===== src/rtl/qeciphy_pkg.sv =====
// -----------------------------------------------------------------------------
// qeciphy_pkg
// Shared types and constants for the QECIPHY receive link controller:
//   - rx_state_e : link-controller FSM states with their fixed encoding
//   - saturation limits for the retrain and error statistics counters
//   - small saturating-increment helpers
// -----------------------------------------------------------------------------
package qeciphy_pkg;

    localparam int STATE_W = 3;

    // Encoding is visible on o_state, so the values are fixed.
    typedef enum logic [STATE_W-1:0] {
        ST_RESET       = 3'd0,
        ST_ALIGN       = 3'd1,
        ST_WAIT_LOCAL  = 3'd2,
        ST_WAIT_REMOTE = 3'd3,
        ST_LINK_UP     = 3'd4,
        ST_RETRAIN     = 3'd5
    } rx_state_e;

    localparam logic [7:0]  RETRAIN_CNT_MAX = 8'hFF;
    localparam logic [15:0] STAT_CNT_MAX    = 16'hFFFF;

    function automatic logic [7:0] sat_inc8(input logic [7:0] v);
        return (v == RETRAIN_CNT_MAX) ? v : v + 8'd1;
    endfunction

    function automatic logic [15:0] sat_inc16(input logic [15:0] v);
        return (v == STAT_CNT_MAX) ? v : v + 16'd1;
    endfunction

endpackage


===== src/rtl/qeciphy_rx_errwindow.sv =====
// -----------------------------------------------------------------------------
// qeciphy_rx_errwindow
// Counts link error events in fixed windows of ERR_WINDOW cycles and trips when
// a window accumulates ERR_THRESHOLD events.
//   rx_clk, rx_rst_n : clock, async active-low reset
//   i_enable         : window runs only while high; low clears timer and count
//   i_event          : one error event this cycle
//   o_trip           : combinational, high in the cycle the threshold is reached
// Window k covers enabled cycles k*ERR_WINDOW .. (k+1)*ERR_WINDOW-1. The cycle
// where the timer reads 0 starts a new window, so the stale count is ignored
// there and the count restarts from that cycle's event.
// -----------------------------------------------------------------------------
module qeciphy_rx_errwindow
    import qeciphy_pkg::*;
#(
    parameter int ERR_WINDOW    = 4096,
    parameter int ERR_THRESHOLD = 8
) (
    input  logic rx_clk,
    input  logic rx_rst_n,
    input  logic i_enable,
    input  logic i_event,
    output logic o_trip
);

    localparam int TW = (ERR_WINDOW > 1) ? $clog2(ERR_WINDOW) : 1;
    localparam int CW = $clog2(ERR_THRESHOLD + 1);
    localparam logic [TW-1:0] T_LAST = TW'(ERR_WINDOW - 1);
    localparam logic [CW:0]   THR    = (CW + 1)'(ERR_THRESHOLD);

    logic [TW-1:0] r_timer;
    logic [CW-1:0] r_count;
    logic          w_start;
    logic [CW:0]   w_sum;

    always_comb begin
        w_start = (r_timer == '0);
        w_sum   = (w_start ? '0 : {1'b0, r_count}) + (CW + 1)'(i_event);
        o_trip  = i_enable && (w_sum >= THR);
    end

    always_ff @(posedge rx_clk or negedge rx_rst_n) begin
        if (!rx_rst_n) begin
            r_timer <= '0;
            r_count <= '0;
        end else if (!i_enable) begin
            r_timer <= '0;
            r_count <= '0;
        end else begin
            r_timer <= (r_timer == T_LAST) ? '0 : r_timer + TW'(1);
            // Count never needs to exceed the threshold: a trip ends LINK_UP.
            r_count <= (w_sum >= THR) ? THR[CW-1:0] : w_sum[CW-1:0];
        end
    end

endmodule


===== src/rtl/qeciphy_rx_linkctrl.sv =====
// -----------------------------------------------------------------------------
// qeciphy_rx_linkctrl
// Receive-side link bring-up and supervision FSM:
//   RESET -> ALIGN -> WAIT_LOCAL -> WAIT_REMOTE -> LINK_UP, with RETRAIN on
//   failure, step timeout, link drop, error-window trip or software request.
// Ports:
//   rx_clk, rx_rst_n              : clock, async active-low reset
//   i_align_done, i_align_fail    : byte-aligner status
//   i_rx_rdy, i_remote_rx_rdy     : local / remote decoder ready
//   i_fap_missing, i_crc_mismatch : single-cycle error pulses
//   i_retrain_req                 : software retrain request (level)
//   i_stats_clr                   : clear error statistics
//   o_align_rst_n                 : active-low reset to aligner/decoder
//   o_link_up                     : link usable
//   o_state                       : FSM state encoding
//   o_retrain_cnt                 : saturating retrain count
//   o_fap_cnt, o_crc_cnt          : saturating error statistics
// Build option: QECIPHY_RX_ERR_STATS_EN enables o_fap_cnt / o_crc_cnt;
// without it both are tied to zero.
// i_align_fail is honoured in every bring-up state (ALIGN, WAIT_LOCAL,
// WAIT_REMOTE) and always wins over success and timeout.
// -----------------------------------------------------------------------------
module qeciphy_rx_linkctrl
    import qeciphy_pkg::*;
#(
    parameter int RST_HOLD      = 16,
    parameter int STEP_TIMEOUT  = 65535,
    parameter int ERR_WINDOW    = 4096,
    parameter int ERR_THRESHOLD = 8
) (
    input  logic        rx_clk,
    input  logic        rx_rst_n,
    input  logic        i_align_done,
    input  logic        i_align_fail,
    input  logic        i_rx_rdy,
    input  logic        i_remote_rx_rdy,
    input  logic        i_fap_missing,
    input  logic        i_crc_mismatch,
    input  logic        i_retrain_req,
    input  logic        i_stats_clr,
    output logic        o_align_rst_n,
    output logic        o_link_up,
    output logic [2:0]  o_state,
    output logic [7:0]  o_retrain_cnt,
    output logic [15:0] o_fap_cnt,
    output logic [15:0] o_crc_cnt
);

    localparam int HOLD_W = (RST_HOLD > 1) ? $clog2(RST_HOLD) : 1;
    localparam int STEP_W = (STEP_TIMEOUT > 0) ? $clog2(STEP_TIMEOUT + 1) : 1;
    localparam logic [HOLD_W-1:0] HOLD_LAST = HOLD_W'(RST_HOLD - 1);
    localparam logic [STEP_W-1:0] STEP_LAST = STEP_W'(STEP_TIMEOUT);

    rx_state_e         r_state, w_next;
    logic [HOLD_W-1:0] r_hold;
    logic [STEP_W-1:0] r_step;
    logic              r_link_up;
    logic              r_align_rst_n;
    logic [7:0]        r_retrain_cnt;

    logic w_bringup;
    logic w_timeout;
    logic w_trip;
    logic w_err_event;
    logic w_in_link;

    assign w_err_event = i_fap_missing | i_crc_mismatch;
    assign w_in_link   = (r_state == ST_LINK_UP);

    qeciphy_rx_errwindow #(
        .ERR_WINDOW   (ERR_WINDOW),
        .ERR_THRESHOLD(ERR_THRESHOLD)
    ) u_errwindow (
        .rx_clk  (rx_clk),
        .rx_rst_n(rx_rst_n),
        .i_enable(w_in_link),
        .i_event (w_err_event),
        .o_trip  (w_trip)
    );

    // ---------------------------------------------------------------- FSM
    always_ff @(posedge rx_clk or negedge rx_rst_n) begin
        if (!rx_rst_n) r_state <= ST_RESET;
        else           r_state <= w_next;
    end

    always_comb begin
        w_next    = r_state;
        w_bringup = 1'b0;
        w_timeout = (r_step == STEP_LAST);
        case (r_state)
            ST_RESET: begin
                if (r_hold == HOLD_LAST) w_next = ST_ALIGN;
            end
            ST_ALIGN: begin
                w_bringup = 1'b1;
                if (i_align_fail)      w_next = ST_RETRAIN;
                else if (i_align_done) w_next = ST_WAIT_LOCAL;
                else if (w_timeout)    w_next = ST_RETRAIN;
            end
            ST_WAIT_LOCAL: begin
                w_bringup = 1'b1;
                if (i_align_fail)   w_next = ST_RETRAIN;
                else if (i_rx_rdy)  w_next = ST_WAIT_REMOTE;
                else if (w_timeout) w_next = ST_RETRAIN;
            end
            ST_WAIT_REMOTE: begin
                w_bringup = 1'b1;
                if (i_align_fail)         w_next = ST_RETRAIN;
                else if (i_remote_rx_rdy) w_next = ST_LINK_UP;
                else if (w_timeout)       w_next = ST_RETRAIN;
            end
            ST_LINK_UP: begin
                if (!(i_align_done && i_rx_rdy && i_remote_rx_rdy) || w_trip)
                    w_next = ST_RETRAIN;
            end
            ST_RETRAIN: w_next = ST_RESET;
            default:    w_next = ST_RESET;
        endcase
        // Software request beats everything once the link is past RESET.
        if (i_retrain_req && (r_state != ST_RESET) && (r_state != ST_RETRAIN))
            w_next = ST_RETRAIN;
    end

    // ------------------------------------------------------- timers / flags
    always_ff @(posedge rx_clk or negedge rx_rst_n) begin
        if (!rx_rst_n) begin
            r_hold        <= '0;
            r_step        <= '0;
            r_link_up     <= 1'b0;
            r_align_rst_n <= 1'b0;
            r_retrain_cnt <= '0;
        end else begin
            r_hold <= (r_state == ST_RESET && w_next == ST_RESET) ? r_hold + HOLD_W'(1) : '0;
            // Step timer restarts on every state change.
            r_step <= (w_bringup && w_next == r_state) ? r_step + STEP_W'(1) : '0;
            // Registered against the next state so both flags line up with o_state.
            r_link_up     <= (w_next == ST_LINK_UP);
            r_align_rst_n <= (w_next != ST_RESET);
            if (w_next == ST_RETRAIN && r_state != ST_RETRAIN)
                r_retrain_cnt <= sat_inc8(r_retrain_cnt);
        end
    end

    assign o_state       = r_state;
    assign o_link_up     = r_link_up;
    assign o_align_rst_n = r_align_rst_n;
    assign o_retrain_cnt = r_retrain_cnt;

    // ------------------------------------------------------ error statistics
`ifdef QECIPHY_RX_ERR_STATS_EN
    logic [15:0] r_fap_cnt;
    logic [15:0] r_crc_cnt;

    // Clear wins over counting but keeps a coincident pulse.
    always_ff @(posedge rx_clk or negedge rx_rst_n) begin
        if (!rx_rst_n) begin
            r_fap_cnt <= '0;
            r_crc_cnt <= '0;
        end else begin
            if (i_stats_clr)        r_fap_cnt <= {15'd0, i_fap_missing};
            else if (i_fap_missing) r_fap_cnt <= sat_inc16(r_fap_cnt);
            if (i_stats_clr)         r_crc_cnt <= {15'd0, i_crc_mismatch};
            else if (i_crc_mismatch) r_crc_cnt <= sat_inc16(r_crc_cnt);
        end
    end

    assign o_fap_cnt = r_fap_cnt;
    assign o_crc_cnt = r_crc_cnt;
`else
    logic w_unused_stats;
    assign w_unused_stats = i_stats_clr;
    assign o_fap_cnt      = '0;
    assign o_crc_cnt      = '0;
`endif

endmodule


===== config.mk =====
export PLATFORM = ihp-sg13g2
export DESIGN_NAME = qeciphy_rx_linkctrl
export DESIGN_NICKNAME = d
export VERILOG_FILES = /design/src/rtl/qeciphy_pkg.sv /design/src/rtl/qeciphy_rx_errwindow.sv /design/src/rtl/qeciphy_rx_linkctrl.sv
export SDC_FILE = /design/constraint.sdc
export NUM_CORES = 1
export LEC_CHECK = 0
export ABC_AREA = 1
export BUFFER_PORTS_ARGS = -buffer_cell sg13g2_buf_2
export CAP_MARGIN = 0
export CELL_PAD_IN_SITES_DETAIL_PLACEMENT = 0
export CELL_PAD_IN_SITES_GLOBAL_PLACEMENT = 2
export CORE_MARGIN = 22
export CORE_UTILIZATION = 35
export CTS_CLUSTER_DIAMETER = 150
export DETAILED_ROUTE_END_ITERATION = 10
export GPL_ROUTABILITY_DRIVEN = 0
export PLACE_DENSITY_LB_ADDON = 0.1
export SLEW_MARGIN = 5
export SYNTH_ARGS = -nofsm -noshare
export SYNTH_HDL_FRONTEND = slang
export SYNTH_HIERARCHICAL = 1
export SYNTH_SLANG_ARGS = --single-unit

===== constraint.sdc =====
create_clock -name rx_clk -period 2.1 [get_ports rx_clk]
set_input_delay 0.42 -clock rx_clk [delete_from_list [all_inputs] [get_ports rx_clk]]
set_output_delay 0.42 -clock rx_clk [all_outputs]
set_load 0.02 [all_outputs]

==> results of run 1 <==
per-stage QoR:
stage / hold WS [ns] / setup slack, ns / instance area [sq um]
2_1_floorplan: 0.258 / 0.270 / 4950
3_3_place_gp: 0.274 / 0.149 / 5060
4_1_cts: 0.289 / 0.0995 / 5230
6_report: 0.275 / 0.230 / 5270
3_5_place_dp: 0.273 / 0.117 / 5060
5_1_grt: 0.285 / 0.00443 / 5270
where the power goes:
part           internal (uW)  switching (uW)
Clock                    168             217
Combinational            269             482
Sequential              1420            67.4
area by class of cell:
| cell class | instances | area share (%) |
|---|---|---|
| Clock buffer | 9 | 2.48 |
| Multi-Input combinational cell | 192 | 35.2 |
| Tie cell | 32 | 4.41 |
| Clock inverter | 7 | 0.723 |
| Sequential cell | 49 | 45.6 |
| Inverter | 36 | 3.79 |
| Timing Repair Buffer | 48 | 7.75 |
final timing paths:
| kind | slack [ns] | cells after the start | end |
|---|---|---|---|
| worst max-delay path | 0.23 | 18 | r_hold[0] |
| worst min-delay path | 0.28 | 1 | u_errwindow/r_timer[0] |
| worst max register to register | 0.23 | 18 | r_hold[0] |
| worst min register to register | 0.28 | 1 | u_errwindow/r_timer[0] |
| max in group asynchronous | 1.13 | 3 | r_hold[3] |
| min in group asynchronous | 0.44 | 1 | r_step[6] |
worst register-to-register path: stages, from the launching register on:
cell and delay (ns):
dfrbpq_2 0.20, nor2_2 0.07, nand3b_1 0.10, nor2_2 0.07, nand2_2 0.06, nand2_1 0.06
nor2b_1 0.06, nand3_1 0.07, a21oi_2 0.07, nand3b_1 0.11, o21ai_1 0.11, nand2_1 0.07
nor3_2 0.07, and2_1 0.12, inv_1 0.04, a21oi_2 0.11, nand3_1 0.11, buf_2 0.12
nor3_1 0.09
routing by layer:
| metal | wire [um] | share of wire, % |
|---|---|---|
| Metal3 | 3680 | 46 |
| Metal5 | 0 | 0 |
| Metal4 | 32 | 0.40 |
| Metal2 | 4340 | 54 |
kinds of logic (layout without fill, tap and decap cells):
| logic type | Yosys count | count (layout) | synth area share [%] |
|---|---|---|---|
| AO/OA/AOI/OAI | 16 | 16 | 3.34 |
| XOR/XNOR | 20 | 20 | 6.14 |
| buffers and inverters | 72 | 100 | 10.4 |
| flip-flops | 49 | 49 | 50.8 |
| other | 1 | 32 | 0.154 |
| AND/OR/NAND/NOR | 156 | 156 | 29.2 |
cells in the final DEF, fill, tap and decap left out:
cell type,Yosys,routed
dfrbpq_1,49,47
inv_1,34,41
nor3_1,39,37
nand2_1,35,34
tielo,1,32
nor2_1,27,25
buf_2,0,24
buf_1,33,23
xnor2_1,16,16
nand3_1,15,15
buf_4,2,9
o21ai_1,8,8
nand2_2,6,7
nor3_2,5,7
nor2b_1,6,6
nand2b_1,6,6
and2_1,5,5
nand4_1,4,4
nand3b_1,4,4
a21oi_1,5,4
xor2_1,4,4
a21oi_2,2,3
nor2_2,1,3
inv_2,2,2
dfrbpq_2,0,2
a22oi_1,1,1
or2_1,1,1
buf_8,1,1
nor4_1,1,1
nor2b_2,1,1
state kept, by name, summed over array words and instances (netlist names):
| register | cells |
|---|---|
| r_step | 16 |
| o_retrain_cnt | 8 |
| r_hold | 4 |
| u_errwindow/r_timer | 12 |
| o_state | 3 |
| u_errwindow/r_count | 4 |
| o_align_rst_n | 1 |
| o_link_up | 1 |
==> metrics.txt, run 1 <==
Crit. End Element=register; max-fanout violation count=0; GR peak layer=Metal2; final core occ=40.2%; Post-Route Setup TNS=0 ns; max-capacitance violation count=0; Core ar.=13100 sq um; Commonest cells post-synth=49 x dfrbpq_1, 39 x nor3_1, 35 x nand2_1; Data arrival, critical path=1.98 ns; die width=160 um; Crit path buffers/inverters=2; ANT cells=0; fin crit period=1.87 ns; Synth Warn #=4; DR vias/cell=5.17; share of cells above drive strength 1=15.8%; FF+latch count, synth=49; Initial Util=36.0%; vias in the first global route=2086; Clock Tree Root=buf_4; io pins=55; critical-path cell list=nor2_2 -> nand3b_1 -> nor2_2 -> nand2_2 -> nand2_1 -> nor2b_1 -> nand3_1 -> a21oi_2 -> nand3b_1 -> o21ai_1 -> nand2_1 -> nor3_2 -> and2_1 -> inv_1 -> a21oi_2 -> nand3_1 -> buf_2 -> nor3_1; Row Count=30; post-synth cell types=28; Post-Synthesis Cells=314; die height=160 um; crit path from=u_errwindow/r_timer[0]; fill cell count=846; CTS H-tree depth=3; Clk pin slew, worst setup/hold paths=0.05 ns; Metal3 Use GR=7.32%; final non-filler cell total=373; r2r startpoint=u_errwindow/r_timer[0]; RSZ-0062 raised after global routing=no; Slowest-stage cell, CP=dfrbpq_2; path type of the worst min-delay path=reg -> reg; GR Overflow Total=0; PnR Total Power=2620 uW; GR Util Metal4=0%; Most used DFF post-synth=dfrbpq_1; ranking of synthesized cells by area=dfrbpq_1 51%, nor3_1 7.5%, nand2_1 5.4%, buf_1 5.1%, xnor2_1 4.9%; critical setup path kind=reg -> reg; Buffers on Ports=21; relative slew slack=91.0%; leakage dissipation=0.505 uW; multi-input logic area=1860 sq um; final WL=8060 um; global-route wire length before repair=13000 um; peak supply drop=7.90 mV; initial antenna violation count=0; GR Util Metal2=11.4%; Synth-to-Final Area Change=11.5%; Setup violations, final=0; Post-CTS Setup Bufs=0; sequential share of the synthesized area=50.8%; Max Buffers Root-to-Sink=2; starting DRC count in detailed routing=40; GR Util All Layers=4.56%; FF/Latch Area=2400 sq um; drt pass-1 iters=4; CP delay by family, top=simple AND/OR/NAND/NOR gates; CP Data Required Time=2.21 ns; Clock Sinks=49; largest net degree at the start of global routing=9; CTS buffer count=9; antenna-violating nets left=0; Clk Latency, worst-skew pair=0.24 ns; clock skew=0.00515 ns; CP Max Fanout=5; max-slew violations=0; worst hold start=u_errwindow/r_timer[0]; status=completed; cts repair resizes=0; Fmax achieved=535 MHz; CP peak stage delay=0.20 ns; post-synth top area cell=dfrbpq_1; startpoint types=register; Final Net Count=378; Worst-Margin Slew=0.226 ns; fin crit share=89.0%; Avg Inst Size Synth=15.1 sq um; DR DRC count=0; Vias=1930; Post-Syn Area=4730 sq um; post-synth top area share=50.8%; Hold-fix buffers, CTS=0; # Taps=0; dpl cells=357; endpoints failing hold=0; wire per inst=21.6 um; HPWL after detailed placement=6380 um; top-count cell post-synth=dfrbpq_1; Die Area=25700 sq um; CTS tree=built; PwrDens=498 nW/um^2
(Power assumes the default switching activity.)
==> inputs of run 2 (changes only) <==
--- a/config.mk
+++ b/config.mk
@@ -6,14 +6,14 @@
 export NUM_CORES = 1
 export LEC_CHECK = 0
 export ABC_AREA = 1
-export BUFFER_PORTS_ARGS = -buffer_cell sg13g2_buf_2
 export CAP_MARGIN = 0
 export CELL_PAD_IN_SITES_DETAIL_PLACEMENT = 0
 export CELL_PAD_IN_SITES_GLOBAL_PLACEMENT = 2
 export CORE_MARGIN = 22
-export CORE_UTILIZATION = 35
+export CORE_UTILIZATION = 39
 export CTS_CLUSTER_DIAMETER = 150
 export DETAILED_ROUTE_END_ITERATION = 10
+export DONT_BUFFER_PORTS = 1
 export GPL_ROUTABILITY_DRIVEN = 0
 export PLACE_DENSITY_LB_ADDON = 0.1
 export SLEW_MARGIN = 5
==> run 2 against run 1 <==
Critical path depth stayed put. Die area is 7.5% lower. Maximum frequency is 1.2% higher. Utilization is 2.8 points higher. Worst setup slack better by 0.022 ns. Critical path type unchanged. Count of clock-buffer cells in the layout stayed put. Global-route usage is 0.25 points higher. Largest cell class unchanged. Combinational power is 13% lower. Non-clock buffer count is 29 lower. Routed wire length is 1.1% lower. Worst hold slack better by 0.0019 ns. Clock power is 2% higher.
==> metrics.txt, run 2 (synthesis gave the netlist of run 1 again) <==
status=completed; Crit path buffers/inverters=2 (unchanged); DR DRC count=0 (unchanged); # Taps=0 (unchanged); R2R depth=18 (unchanged); Final Net Count=349 (-7.7%); commonest non-fill, non-tap cell in the layout=dfrbpq_1; placed cell area=4790 sq um (-5.3%); CP Data Required Time=2.21 ns (about the same); fin crit period=1.85 ns (-0.0221 ns); wire per inst=23.2 um (+7.2%); Core ar.=11600 sq um (-11%); leakage dissipation=0.425 uW (-16%); global-route wire length before repair=12700 um (-2.7%); Buffers on Ports=0 (-100%); max layer used=Metal5; ANT cells=0 (unchanged); endpoints failing hold=0 (unchanged); starting DRC count in detailed routing=56 (+40%); Worst-Margin Slew=0.243 ns (+0.0166 ns); DR vias/cell=5.44 (+5.2%); Synth-to-Final Area Change=5.91%; drt pass-1 iters=4 (unchanged); Die Area=23700 sq um (-7.5%); io pins=55 (unchanged); clock skew=0.00783 ns (+0.00268 ns); Clk pin slew, worst setup/hold paths=0.05 ns (about the same); CP delay by family, top=simple AND/OR/NAND/NOR gates; initial antenna violation count=0 (unchanged); path type of the worst min-delay path=in -> async; Post-Route Setup TNS=0 ns (unchanged); Data arrival, critical path=1.96 ns (-0.02 ns); Crit path depth=18 (unchanged); Metal2 WL=4240 um (-2.2%); RSZ-0062 raised after global routing=no; share of cells above drive strength 1=10.8% (-5.1 points); Metal4 wire length=37 um (+16%); Vias=1873 (-3.0%); PwrDens=512 nW/um^2 (+2.9%); GR Overflow Total=0 (unchanged); Slowest-stage cell, CP=dfrbpq_2; Clock Sinks=49 (unchanged); vias in the first global route=2018 (-3.3%); critical-path cell list=nor2_2 -> nand3b_1 -> nor2_1 -> nand2_2 -> nand2_2 -> nor2b_1 -> nand3_1 -> a21oi_1 -> nand3b_1 -> o21ai_1 -> nand2_1 -> nor3_2 -> and2_1 -> inv_1 -> a21oi_2 -> nand3_1 -> buf_2 -> nor3_1; relative slew slack=90.3% (-0.66 points); CP Max Fanout=5 (unchanged); CP peak stage delay=0.20 ns (about the same); GR Util All Layers=4.81% (+0.25 points); Biggest register=r_step; Hold-fix buffers, CTS=0 (unchanged); die width=154 um (-3.8%); flop-to-flop setup slack=0.25 ns (+0.02 ns); Initial Util=40.6% (+4.6 points); CTS buffer count=9 (unchanged); peak supply drop=3.83 mV (-52%); critical setup path kind=reg -> reg; most frequent cells in the layout=47 x dfrbpq_1, 41 x inv_1, 38 x nor3_1, 33 x nand2_1, 32 x tielo; Fmax achieved=541 MHz (+1.2%); fin crit share=88.0% (-1.1 points); die height=154 um (-3.8%); max-capacitance violation count=0 (unchanged); max-fanout violation count=0 (unchanged); Clock Tree Root=buf_4; final WL=7970 um (-1.1%); Clk Latency, worst-skew pair=0.24 ns (about the same); hold_ws=0.277 ns (+0.00190 ns); Row Count=28 (-6.7%); Setup violations, final=0 (unchanged); post-route cell area=5010 sq um (-5.0%); Max Buffers Root-to-Sink=2 (unchanged); CTS tree=built; antenna-violating nets left=0 (unchanged); Crit. End Element=register; CTS H-tree depth=3 (unchanged); Largest register FFs=16 (unchanged); startpoint types=register; largest net degree at the start of global routing=50 (+41); HPWL after detailed placement=5790 um (-9.2%); WL Metal3=3680 um (about the same); max-slew violations=0 (unchanged)
-- run 2: cell types whose count changed in the layout (fill, tap and decap cells not counted), sizes merged --
| cell | change |
|---|---|
| buf | -29 |
-- run 2: report_power, final --
part	internal, uW	switching, uW	total (uW)
clock	168	226	394
combinational	225	424	649
sequential	1420	101	1520
-- run 2: area by class of cell --
type                    instances  area, sq um
clock buffers                   9          131
multi-input cells             192         1850
repair buffers                 19          152
flip-flops and latches         49         2400
fillers                       739         6630
tie cells                      32          232
inverters                      36          203
clock inverters                 7         38.1
-- run 2: final timing paths --
check / from / to
worst max-delay path: u_errwindow/r_timer[0] / r_hold[2]
worst min-delay path: rx_rst_n / o_retrain_cnt[3]
worst max register to register: u_errwindow/r_timer[0] / r_hold[2]
worst min register to register: u_errwindow/r_timer[0] / u_errwindow/r_timer[0]
max in group asynchronous: rx_rst_n / u_errwindow/r_timer[0]
min in group rx_clk: u_errwindow/r_timer[0] / u_errwindow/r_timer[0]
-- run 2: repair_timing --
action / in CTS / in global routing
setup buffers: 0 / 1
endpoints found under the setup margin: 0 / 27
gates resized for setup: 0 / 11
-- run 2: routing by layer --
layer   up-vias  track usage [%]
Metal5        -                0
Metal3       10             8.19
Metal2      820             11.4
Metal4        2                0
Metal1     1041                -
-- run 2: through the flow --
stage | total power, uW | utilization (%) | setup WS, ns | cells
2_1_floorplan | 2000 | - | 0.270 | 345
3_3_place_gp | 2160 | 41.2 | 0.129 | 327
3_5_place_dp | 2160 | 41.2 | 0.141 | 327
4_1_cts | 2550 | 42.7 | 0.108 | 343
5_1_grt | 2700 | 43.0 | 0.0158 | 344
6_report | 2560 | 43.0 | 0.252 | 344
